File: config.mk
export PLATFORM = ihp-sg13g2
export DESIGN_NAME = weight_fetch_arb
export DESIGN_NICKNAME = d
export VERILOG_FILES = /design/src/rtl/weight_fetch_arb.sv
export SDC_FILE = /design/constraint.sdc
export NUM_CORES = 1
export LEC_CHECK = 0
export ABC_AREA = 1
export ABC_CLOCK_PERIOD_IN_PS = 2900
export BUFFER_PORTS_ARGS = -buffer_cell sg13g2_buf_4
export CELL_PAD_IN_SITES_DETAIL_PLACEMENT = 0
export CELL_PAD_IN_SITES_GLOBAL_PLACEMENT = 1
export CORE_MARGIN = 25
export CORE_UTILIZATION = 42
export CTS_BUF_LIST = sg13g2_buf_8
export DETAILED_ROUTE_END_ITERATION = 12
export MAX_ROUTING_LAYER = Metal4
export PLACE_DENSITY_LB_ADDON = 0.15
export SLEW_MARGIN = 40
export SYNTH_ARGS = -nofsm -noshare
export SYNTH_HDL_FRONTEND = slang
export SYNTH_SLANG_ARGS = --single-unit
export TNS_END_PERCENT = 20
File: constraint.sdc
create_clock -name clk_i -period 2.9 [get_ports clk_i]
set_input_delay 0.58 -clock clk_i [delete_from_list [all_inputs] [get_ports clk_i]]
set_output_delay 0.58 -clock clk_i [all_outputs]
set_load 0.03 [all_outputs]
File: src/rtl/weight_fetch_arb.sv
// Two-requester round-robin burst fetcher: streams bytes from a synchronous
// weight ROM through a 2-entry output FIFO with valid/ready backpressure.
module weight_fetch_arb #(
    parameter int DEPTH = 1024,
    parameter int LEN_W = 16,
    localparam int AW   = $clog2(DEPTH)
) (
    input  logic                 clk_i,
    input  logic                 rst_i,
    input  logic [1:0]           req_valid_i,
    output logic [1:0]           req_ready_o,
    input  logic [2*AW-1:0]      req_base_i,
    input  logic [2*LEN_W-1:0]   req_len_i,
    output logic [AW-1:0]        rom_addr_o,
    input  logic [7:0]           rom_data_i,
    output logic                 out_valid_o,
    input  logic                 out_ready_i,
    output logic [7:0]           out_data_o,
    output logic                 out_id_o,
    output logic                 out_last_o,
    output logic [1:0]           done_o,
    output logic                 busy_o
);

    typedef enum logic {IDLE, FETCH} state_t;

    typedef struct packed {
        logic       last;
        logic       id;
        logic [7:0] data;
    } beat_t;

    state_t             state_q, state_d;
    logic               ptr_q, ptr_d;
    logic               id_q, id_d;
    logic [AW-1:0]      addr_q, addr_d;
    logic [LEN_W-1:0]   rem_q, rem_d;
    logic               inflight_q, inflight_d;
    logic               infl_last_q, infl_last_d;
    beat_t [1:0]        fifo_q, fifo_d;
    logic               wr_ptr_q, wr_ptr_d;
    logic               rd_ptr_q, rd_ptr_d;
    logic [1:0]         cnt_q, cnt_d;
    logic [1:0]         zdone_q, zdone_d;

    logic               gnt_id;
    logic               accept;
    logic               issue;
    logic               out_hs;
    logic [AW-1:0]      sel_base;
    logic [LEN_W-1:0]   sel_len;
    beat_t              head;

    assign head        = fifo_q[rd_ptr_q];
    assign out_valid_o = (cnt_q != 2'd0);
    assign out_data_o  = head.data;
    assign out_id_o    = head.id;
    assign out_last_o  = head.last;
    assign out_hs      = out_valid_o & out_ready_i;
    assign busy_o      = (state_q == FETCH);
    assign rom_addr_o  = addr_q;

    // Priority pointer wins if it is asking, otherwise the other requester.
    assign gnt_id   = req_valid_i[ptr_q] ? ptr_q : ~ptr_q;
    assign sel_base = gnt_id ? req_base_i[AW +: AW] : req_base_i[0 +: AW];
    assign sel_len  = gnt_id ? req_len_i[LEN_W +: LEN_W] : req_len_i[0 +: LEN_W];

    always_comb begin
        req_ready_o = 2'b00;
        if (state_q == IDLE && (|req_valid_i) && !rst_i)
            req_ready_o = 2'b01 << gnt_id;
    end

    assign accept = |(req_valid_i & req_ready_o);

    // Buffered plus in-flight bytes never exceed the FIFO depth, unless a
    // byte leaves this cycle and frees a slot.
    assign issue = (state_q == FETCH) && (rem_q != '0) &&
                   ((cnt_q + {1'b0, inflight_q} < 2'd2) || out_hs);

    always_comb begin
        state_d     = state_q;
        ptr_d       = ptr_q;
        id_d        = id_q;
        addr_d      = addr_q;
        rem_d       = rem_q;
        inflight_d  = 1'b0;
        infl_last_d = 1'b0;
        fifo_d      = fifo_q;
        wr_ptr_d    = wr_ptr_q;
        rd_ptr_d    = rd_ptr_q;
        cnt_d       = cnt_q;
        zdone_d     = 2'b00;

        if (accept) begin
            ptr_d  = ~gnt_id;
            id_d   = gnt_id;
            addr_d = sel_base;
            rem_d  = sel_len;
            if (sel_len != '0)
                state_d = FETCH;
            else
                zdone_d = 2'b01 << gnt_id;
        end

        if (issue) begin
            addr_d      = (addr_q == AW'(DEPTH - 1)) ? '0 : addr_q + 1'b1;
            rem_d       = rem_q - 1'b1;
            inflight_d  = 1'b1;
            infl_last_d = (rem_q == LEN_W'(1));
        end

        if (inflight_q) begin
            fifo_d[wr_ptr_q] = '{last: infl_last_q, id: id_q, data: rom_data_i};
            wr_ptr_d         = ~wr_ptr_q;
        end

        if (out_hs) begin
            rd_ptr_d = ~rd_ptr_q;
            if (head.last)
                state_d = IDLE;
        end

        cnt_d = cnt_q + {1'b0, inflight_q} - {1'b0, out_hs};
    end

    always_comb begin
        done_o = zdone_q;
        if (out_hs && head.last)
            done_o = done_o | (2'b01 << head.id);
    end

    always_ff @(posedge clk_i or posedge rst_i) begin
        if (rst_i) begin
            state_q     <= IDLE;
            ptr_q       <= 1'b0;
            id_q        <= 1'b0;
            addr_q      <= '0;
            rem_q       <= '0;
            inflight_q  <= 1'b0;
            infl_last_q <= 1'b0;
            fifo_q      <= '0;
            wr_ptr_q    <= 1'b0;
            rd_ptr_q    <= 1'b0;
            cnt_q       <= 2'd0;
            zdone_q     <= 2'b00;
        end else begin
            state_q     <= state_d;
            ptr_q       <= ptr_d;
            id_q        <= id_d;
            addr_q      <= addr_d;
            rem_q       <= rem_d;
            inflight_q  <= inflight_d;
            infl_last_q <= infl_last_d;
            fifo_q      <= fifo_d;
            wr_ptr_q    <= wr_ptr_d;
            rd_ptr_q    <= rd_ptr_d;
            cnt_q       <= cnt_d;
            zdone_q     <= zdone_d;
        end
    end

endmodule

==> results of run 1 <==
==> per-stage QoR <==
step                util (%)  cells  cell area, um^2  power [mW]  hold slack (ns)
global route           56.08    555             7791       3.763           0.3006
finish                 56.08    555             7791       3.549           0.2871
CTS                    56.08    555             7791       3.577           0.2887
global placement       52.92    531             7352       2.881           0.2776
floorplan                  -    426             5949       2.454           0.2637
detailed placement     52.92    531             7352       2.902           0.2804
==> power breakdown <==
part           internal, mW  switching, mW  total [mW]
combinational         0.545          0.688        1.23
clock                 0.432          0.232       0.665
sequential             1.50          0.149        1.65
total                  2.48           1.07        3.55
==> kinds of logic after synthesis <==
kind of cell           count (synthesis)  synth area share (%)
AO/OA/AOI/OAI                        104                 16.46
buffers and inverters                 70                 7.228
flip-flops                            57                 46.94
XOR/XNOR                              14                 3.416
multiplexers                          10                 3.050
AND/OR/NAND/NOR                      171                 22.90
==> registers in the layout, indices dropped and copies added, names as in the netlist, 2 cells and up <==
| name | cells |
|---|---|
| zdone_q | 2 |
| cnt_q | 2 |
| rom_addr_o | 10 |
| fifo_q | 20 |
| rem_q | 16 |
==> final timing paths <==
kind | start | end | slack, ns
setup / recovery | rst_i | req_ready_o[0] | 0.88
hold / removal | fifo_q[1] | fifo_q[1] | 0.29
setup reg to reg | rem_q[0] | rom_addr_o[6] | 1.15
hold reg to reg | fifo_q[1] | fifo_q[1] | 0.29
max in group asynchronous | rst_i | fifo_q[1] | 1.42
min in group asynchronous | rst_i | rom_addr_o[5] | 0.69
==> tightest hold or removal path: cells and delay by family (launching register included) <==
kind            cells  cell delay, ns
compound gates      1            0.04
flops               1            0.17
simple gates        1            0.04
==> metal layers <==
| layer | vias to the layer above | share of wire (%) |
|---|---|---|
| Metal1 | 1680 | - |
| Metal5 | - | 0 |
| Metal4 | 0 | 1.0 |
| Metal2 | 1348 | 56 |
| Metal3 | 30 | 43 |
==> area by class of cell <==
type | instances | area [um^2] | area share [%]
Clock buffer | 17 | 401.0 | 5.147
Clock inverter | 7 | 38.10 | 0.4891
Inverter | 53 | 292.1 | 3.749
Multi-Input combinational cell | 299 | 2727 | 35.00
Sequential cell | 57 | 2792 | 35.84
Timing Repair Buffer | 122 | 1540 | 19.77
==> placed cells by master (no fill, tap or decap), drive strengths merged <==
cell	synthesis	layout
o21ai	67	67
nand2	95	95
nor3	6	6
nor2	32	32
nand3	11	11
xnor2	10	10
nor4	1	1
a221oi	1	1
inv	53	60
dfrbpq	57	57
a22oi	9	9
buf	17	139
a21o	4	4
and3	2	2
mux2	10	10
and2	1	1
nand2b	10	10
nand3b	1	1
xor2	4	4
nor2b	12	12
a21oi	23	23
==> results.md, run 1 <==
* Routed Wire Length at approximately 14,000 um
* WP depth at 5
* Most used cell, CP: buf_4
* RSZ-0062 raised after global routing: false
* CTS Buf Count at 17
* Most frequent cell after synthesis: nand2_1
* Synth top area share at 46.94%
* Post-DP HPWL at between 10,000 and 15,000 um
* Slowest library cell on the worst path: nand3_1
* Fin crit period at between 2 and 2.5 ns
* GPL Wtd Cong at roughly 0.62
* Syn_nets at between 400 and 500
* Vias at ~3,100
* Diodes inserted at 0
* DR WL Metal4 at between 100 and 150 um
* Metal4 usage at 0%
* Share of cells above drive strength 1 at about a fifth
* Synth Flop Type: dfrbpq_1
* Final-report setup violation count at 0
* Clock tree buffer depth at 2
* Die Ht at ~170 um
* Crit path cell chain: buf_4, inv_1, nand3_1, nor2_1, buf_4
* Part of the Yosys area used for sequential elements at a little under half
* First-pass GRT wire length at 21,290 um
* Worst path max stage delay at roughly 0.33 ns
* Failing checks: fanout limit
* Post-CTS sizing at 0
* Setup CP Type: in2out
* Pre-CTS setup slack at 0.7484 ns
* Fin crit share at 69.77%
* Wire length per cell at 24.50 um
* Worst vdd ir at 0.01159 V
* Clock root buffer master: buf_8
* Initial antenna violation count at 0
* Slew HR at 87.22%
* DRC at 0
* Post-synth cell types at 28
* Clk_skew at around 0.0062 ns
* Metal2 track demand over resource at 17.35%
* Syn avg cell area at approximately 14 um^2
* Startpoint types: input port
* Worst path buffer plus inverter count at 3
* Pins Over Slew Limit at 0
* Nets at 615
* GR peak layer: Metal2
* Top cells by area, synth: dfrbpq_1, nand2_1, o21ai_1, inv_1, nor2_1
* Cells on worst reg2reg path at 10
* Buffer count from post-CTS setup fixing at 0
* Tot GR Track Use at 9.270%
* Max Cap Violations at 0
* Status: finished with violations
* Row cnt at 31
* Critical path's top delay family: simple AND/OR/NAND/NOR gates
* # IOs at a little over 90
* Commonest cells post-synth: nand2_1, o21ai_1, dfrbpq_1
* #FFs+latches synth at 57
* Worst hold path class: reg2reg
* Max-fanout violation count at 1
* Worst hold path stage count at 2
* Fillers at 813
* Area leader, netlist: dfrbpq_1
* Hold Violations, Final at 0
* Antenna-violating nets left at 0
* Synth Instances at 426
* Vias in the first global route at approximately 3,300
* Largest net degree at the start of global routing at 17
* Core ar. at 13,890 um^2
* WP data arrival at between 1 and 1.5 ns
* Crit-path max FO at 8
* PD cells at around 460 nW/um^2
* Area growth syn-to-layout at 30.95%
* GR Util Metal3 at 10.19%
* Mapped cell area at approximately 6000 um^2
* Synthesis Warnings at 1
* Leakage power at between 400 and 500 nW
* Worst-path clk slew at 0.02 ns
* CP endpoint kind: output pin
* Die X at 169.0 um
* Die ar. at around 29,000 um^2
* DRT Metal2 WL at between 7000 and 8000 um
* DR WL Metal3 at a little under 6000 um
* Worst skew pair latency at 0.22 ns
* Remaining global-route overflow at 0
* Max Freq at roughly 500 MHz
* CP required at 2.32 ns
* Final worst setup slack at between 0.8 and 0.9 ns
* Initial DRC count at a little over 100
* Final setup TNS at 0 ns
* CTS HTree Levels at 4
* Tap cells at 0
* Hold-fix buffers, CTS at 0
* Clock sink total at 57
* Buffers added on ports at 90
* Via density per instance at between 5 and 6
* TritonCTS clock tree: built
* Initial Util at a little over two fifths
* Actual slew at the worst max-slew pin at 0.3204 ns
* 1st-pass router iterations at 4
(Power assumes the default switching activity.)
==> run 2, diff against run 1 <==
--- a/config.mk
+++ b/config.mk
@@ -6,7 +6,7 @@
 export NUM_CORES = 1
 export LEC_CHECK = 0
 export ABC_AREA = 1
-export ABC_CLOCK_PERIOD_IN_PS = 2900
+export ABC_CLOCK_PERIOD_IN_PS = 2100
 export BUFFER_PORTS_ARGS = -buffer_cell sg13g2_buf_4
 export CELL_PAD_IN_SITES_DETAIL_PLACEMENT = 0
 export CELL_PAD_IN_SITES_GLOBAL_PLACEMENT = 1
==> constraint.sdc (replaced) <==
create_clock -name clk_i -period 2.1 [get_ports clk_i]
set_input_delay 0.42 -clock clk_i [delete_from_list [all_inputs] [get_ports clk_i]]
set_output_delay 0.42 -clock clk_i [all_outputs]
set_load 0.03 [all_outputs]
==> run 2 against run 1 <==
Compared with the run above:
- routed wire length grew 4.5%
- register-to-register slack lost 0.89 ns
- final cell count is 1.1% higher
- the run still ends with fanout limit unresolved
- setup slack worse by 0.61 ns
- critical endpoint is now rom_addr_o[5]
- utilization rose by 0.33 points
- sequential share of layout area is 0.21 points lower
- clock power grew 40%
- die area unchanged
- flip-flop and latch count is the same
==> results.md, run 2 (same netlist as run 1, synthesis figures left out) <==
* Initial Util at 42.82% (unchanged)
* Clk_skew at 0.003993 ns (-0.002234 ns)
* Remaining global-route overflow at 0 (unchanged)
* Clock power frac at 18.8% (about the same)
* Routed Wire Length at 14,210 um (+4.5%)
* Failing checks: fanout limit
* Clock tree buffer depth at 2 (unchanged)
* Area growth syn-to-layout at 31.72%
* Critical Path Start: rem_q[0]
* Tap cells at 0 (unchanged)
* CTS Buf Count at 17 (unchanged)
* Setup CP Type: reg2reg
* Largest net degree at the start of global routing at 17 (unchanged)
* Reg-to-Reg Start: rem_q[0]
* Worst skew pair latency at 0.22 ns (about the same)
* Max Cap Violations at 0 (unchanged)
* Max-fanout violation count at 1 (unchanged)
* Buffer count from post-CTS setup fixing at 0 (unchanged)
* Int Pwr at 3.424 mW (+38%)
* Worst vdd ir at 0.008083 V (-30%)
* Multi-input gate area at 2727 um^2 (unchanged)
* Vias at 3,073 (+0.49%)
* Largest reg by FF count: fifo_q
* Die Ht at 169.0 um (unchanged)
* Final Cell Area at 7836 um^2 (+0.58%)
* Crit-path max FO at 8 (unchanged)
* Clock root buffer master: buf_8
* Via density per instance at 5.478 (-0.58%)
* Clock sink total at 57 (unchanged)
* Max Freq at 544.8 MHz
* Startpoint types: flop
* Leakage power at 427.4 nW (about the same)
* Pins Over Slew Limit at 0 (unchanged)
* Hold Violations, Final at 0 (unchanged)
* Die X at 169.0 um (unchanged)
* CTS HTree Levels at 4 (unchanged)
* Buffers added on ports at 90 (unchanged)
* Pre-CTS setup slack at 0.2776 ns (-0.4708 ns)
* Power share of the sequential group at 46.2% (-0.3 points)
* Final-report setup violation count at 0 (unchanged)
* Initial antenna violation count at 0 (unchanged)
* Fin crit period at roughly 1.8 ns
* # IOs at 91 (unchanged)
* Status: finished with violations
* Fin crit share at between 80% and 90%
* Initial DRC count at 130 (+27%)
* Min-Delay Startpoint: fifo_q[5]
* NetSw at 1.510 mW (+41%)
* Worst-path clk slew at 0.03 ns (about the same)
* Commonest non-fill, non-tap cell in the layout: nand2_1
* DRC at 0 (unchanged)
* Hold-fix buffers, CTS at 0 (unchanged)
* TritonCTS clock tree: built
* RSZ-0062 raised after global routing: false
* Final setup TNS at 0 ns (unchanged)
* Tot GR Track Use at 9.749% (+0.48 points)
* GPL Wtd Cong at 0.6406 (+2.8%)
* WP data arrival at 1.94 ns (+0.50 ns)
* Commonest cells after routing, fill and taps aside: nand2_1, buf_4, o21ai_1, inv_1, dfrbpq_1
* Vias in the first global route at 3,288 (+1.1%)
* Fillers at 801 (-1.5%)
* Post-DP HPWL at 11,540 um (+4.0%)
* Placed Area at 7397 um^2 (+0.62%)
* Sw Ratio at 30.60% (+0.45 points)
* Worst hold path class: reg2reg
* Placed cell count at 537 (+1.1%)
* Diodes inserted at 0 (unchanged)
* Sequential cell area at 2792 um^2 (unchanged)
* CP required at 2.21 ns (-0.11 ns)
* Final core utilization at 56.41% (+0.33 points)
* Wire length per cell at 25.32 um (+3.4%)
* PD cells at 629.7 nW/um^2 (+38%)
* Comb pwr share at 35.0% (+0.2 points)
* Nets at 621 (+0.98%)
* Final worst setup slack at 0.2644 ns (-0.6122 ns)
* Row cnt at 31 (unchanged)
* 1st-pass router iterations at 5 (+1)
* CP endpoint kind: flop
* Post-CTS sizing at 0 (unchanged)
* Number of flip-flops in the largest register at 20 (unchanged)
* Actual slew at the worst max-slew pin at 0.3141 ns (-0.006333 ns)
* Core ar. at 13,890 um^2 (unchanged)
* Antenna-violating nets left at 0 (unchanged)
* Slew HR at 87.47% (+0.25 points)
* First-pass GRT wire length at 22,420 um (+5.3%)
* Share of cells above drive strength 1 at 20.86% (-0.045 points)
* Final Non-Filler Cells at 561 (+1.1%)
* Die ar. at 28,570 um^2 (unchanged)
-- run 2: changes by cell type in the layout (fill, tap and decap cells not counted) --
| cell | change |
|---|---|
| buf_1 | +6 |
| inv_1 | -1 |
| inv_2 | +1 |
-- run 2: path summary, 6_finish.rpt --
check	to	slack (ns)	cells past startpoint
setup / recovery	rom_addr_o[5]	0.26	10
hold / removal	fifo_q[5]	0.29	2
setup reg to reg	rom_addr_o[5]	0.26	10
hold reg to reg	fifo_q[5]	0.29	2
max in group asynchronous	fifo_q[9]	0.96	5
min in group asynchronous	rom_addr_o[0]	0.44	2
-- run 2: worst max-delay path: stages (launching register included) --
cell and delay, ns:
dfrbpq_1 0.24, nor3_2 0.17, nand3_1 0.21, nor2b_2 0.19, nand2_2 0.09, nand2_2 0.12
inv_2 0.10, nor2_2 0.08, buf_1 0.19, buf_1 0.20, a21o_1 0.14
-- run 2: stage by stage --
step	power, mW	hold slack (ns)
after global routing	5.247	0.3019
after floorplan	3.387	0.2637
after CTS	4.974	0.2895
after global placement	3.981	0.2768
after detailed placement	4.031	0.2810
final	4.935	0.2886
-- run 2: cell type report --
class / instances / area share (%)
flip-flops and latches: 57 / 35.63
multi-input cells: 299 / 34.80
repair buffers: 128 / 20.21
clock buffers: 17 / 5.117
inverters: 53 / 3.751
clock inverters: 7 / 0.4862
-- run 2: metal layers --
| metal | wire (um) | vias up | global-route usage (%) |
|---|---|---|---|
| Metal1 | - | 1692 | - |
| Metal2 | 7891 | 1355 | 18.33 |
| Metal3 | 6165 | 26 | 10.59 |
| Metal4 | 148 | 0 | 0.07899 |
| Metal5 | 0 | - | - |
-- run 2: power groups by stage --
stage                     combinational, mW  sequential [mW]  clock (mW)
after floorplan                        1.07             2.31           0
after global placement                 1.70             2.28           0
after detailed placement               1.74             2.29           0
after CTS                              1.75             2.28       0.945
after global routing                   1.93             2.32       0.997
final                                  1.73             2.28       0.930
==> run 3, diff against run 2 <==
==> constraint.sdc (replaced) <==
create_clock -name clk_i -period 2.1 [get_ports clk_i]
set_input_delay 0.42 -clock clk_i [delete_from_list [all_inputs] [get_ports clk_i]]
set_output_delay 0.42 -clock clk_i [all_outputs]
set_load 0.02 [all_outputs]
==> run 3 against run 2 <==
Compared with the run above:
- the run still ends with fanout limit unresolved
- die area stayed put
- hold slack worse by 0.0011 ns
- clock power hardly changed
- critical path type unchanged
- largest power group unchanged
- highest routed layer unchanged
==> results.md, run 3 (same netlist as run 1, synthesis figures left out) <==
* Routed Wire Length at 13,920 um (-2.0%)
* Commonest cells after routing, fill and taps aside: nand2_1, buf_4, o21ai_1, inv_1, dfrbpq_1
* GPL Wtd Cong at 0.6410 (about the same)
* Max Freq at 547.7 MHz (+0.54%)
* First-pass GRT wire length at 22,050 um (-1.6%)
* Tot GR Track Use at 9.567% (-0.18 points)
* Fin crit share at 86.94% (-0.47 points)
* Wire length per cell at 25.00 um (-1.3%)
* Clk_skew at 0.004939 ns (+0.0009458 ns)
* Via density per instance at 5.655 (+3.2%)
* DRC at 0 (unchanged)
* Worst hold path class: reg2reg
* RSZ-0062 raised after global routing: false
* Design Power at 4.839 mW (-1.9%)
* Setup CP Type: reg2reg
* Commonest non-fill, non-tap cell in the layout: nand2_1
* Status: finished with violations
* Die ar. at 28,570 um^2 (unchanged)
* Largest net degree at the start of global routing at 17 (unchanged)
* Tap cells at 0 (unchanged)
* Row cnt at 31 (unchanged)
* PD cells at 619.9 nW/um^2 (-1.6%)
* WP data arrival at 1.91 ns (-0.03 ns)
* Final worst setup slack at 0.2743 ns (+0.009895 ns)
* Hold-fix buffers, CTS at 0 (unchanged)
* Number of flip-flops in the largest register at 20 (unchanged)
* Buffers added on ports at 90 (unchanged)
* Die Ht at 169.0 um (unchanged)
* Final core utilization at 56.18% (-0.22 points)
* Nets at 617 (-0.64%)
* DR WL Metal4 at 289 um (+95%)
* Initial antenna violation count at 0 (unchanged)
* Final-report setup violation count at 0 (unchanged)
* Largest reg by FF count: fifo_q
* Vias at 3,150 (+2.5%)
* Placed cell count at 533 (-0.74%)
* Worst-path clk slew at 0.03 ns (about the same)
* CTS HTree Levels at 4 (unchanged)
* Share of cells above drive strength 1 at 20.83% (-0.030 points)
* CP endpoint kind: flop
* Clock root buffer master: buf_8
* Vias in the first global route at 3,308 (+0.61%)
* Failing checks: fanout limit
* Worst skew pair latency at 0.22 ns (about the same)
* Pre-CTS setup slack at 0.2757 ns (-0.001924 ns)
* Placed Area at 7366 um^2 (-0.42%)
* Actual slew at the worst max-slew pin at 0.2903 ns (-0.02381 ns)
* Hold Violations, Final at 0 (unchanged)
* Worst Hold Slack at 0.2875 ns (-0.001105 ns)
* Crit-path max FO at 8 (unchanged)
* Buffer count from post-CTS setup fixing at 0 (unchanged)
* Sequential cell area at 2792 um^2 (unchanged)
* Leakage power at 426.1 nW (-0.31%)
* Final setup TNS at 0 ns (unchanged)
* Post-CTS sizing at 0 (unchanged)
* Pins Over Slew Limit at 0 (unchanged)
* Core ar. at 13,890 um^2 (unchanged)
* Top sig layer: Metal4
* Multi-input gate area at 2727 um^2 (unchanged)
* Max Cap Violations at 0 (unchanged)
* Area growth syn-to-layout at 31.20%
* R2R Setup Slk at 0.27 ns (about the same)
* Clock sink total at 57 (unchanged)
* Remaining global-route overflow at 0 (unchanged)
* Startpoint types: flop
* Worst vdd ir at 0.01623 V (+100%)
* Final Non-Filler Cells at 557 (-0.71%)
* Diodes inserted at 0 (unchanged)
* Clock tree buffer depth at 2 (unchanged)
* Initial Util at 42.82% (unchanged)
* Initial DRC count at 107 (-18%)
* Post-DP HPWL at 11,230 um (-2.7%)
* Antenna-violating nets left at 0 (unchanged)
* # IOs at 91 (unchanged)
* Fillers at 820 (+2.4%)
* 1st-pass router iterations at 5 (unchanged)
* Max-fanout violation count at 1 (unchanged)
* Slew HR at 88.42% (+0.95 points)
* Fin crit period at 1.826 ns (-0.009895 ns)
* Die X at 169.0 um (unchanged)
* DR WL Metal3 at 6176 um (+0.18%)
* CTS Buf Count at 17 (unchanged)
* TritonCTS clock tree: built
* CP required at 2.19 ns (-0.02 ns)
* DRT Metal2 WL at 7458 um (-5.5%)
* Final Cell Area at 7806 um^2 (-0.39%)
run 3: cell types whose count changed in the layout (fill, tap and decap cells not counted), sizes merged:
cell  change
buf       -4
run 3: cell type report:
class	instances	area share, %
Timing Repair Buffer	124	19.90
Clock buffer	17	5.137
Inverter	53	3.766
Multi-Input combinational cell	299	34.94
Clock inverter	7	0.4881
Sequential cell	57	35.77
run 3: critical path, cell delays in order (launching register included):
cell      delay (ns)
dfrbpq_1        0.23
nor3_2          0.15
nand3_1         0.22
nor2b_2         0.17
nand2_2         0.09
nand2_2         0.11
inv_2           0.11
nor2_2          0.17
inv_2           0.13
buf_1           0.19
o21ai_1         0.12
run 3: final timing paths:
kind | start | end | cells past startpoint
setup / recovery | rem_q[0] | rom_addr_o[7] | 10
hold / removal | fifo_q[7] | fifo_q[7] | 2
setup reg to reg | rem_q[0] | rom_addr_o[7] | 10
hold reg to reg | fifo_q[7] | fifo_q[7] | 2
max in group asynchronous | rst_i | ptr_q | 5
min in group asynchronous | rst_i | rom_addr_o[3] | 2
run 3: layer usage:
metal,global-route usage [%],vias to the layer above
Metal3,10.70,58
Metal2,17.66,1408
Metal1,-,1684
Metal5,-,-
Metal4,0,0
run 3: power by group:
group          switching (mW)  total, mW  internal, mW
combinational           0.884       1.63         0.750
clock                   0.331      0.928         0.597
sequential              0.204       2.28          2.07
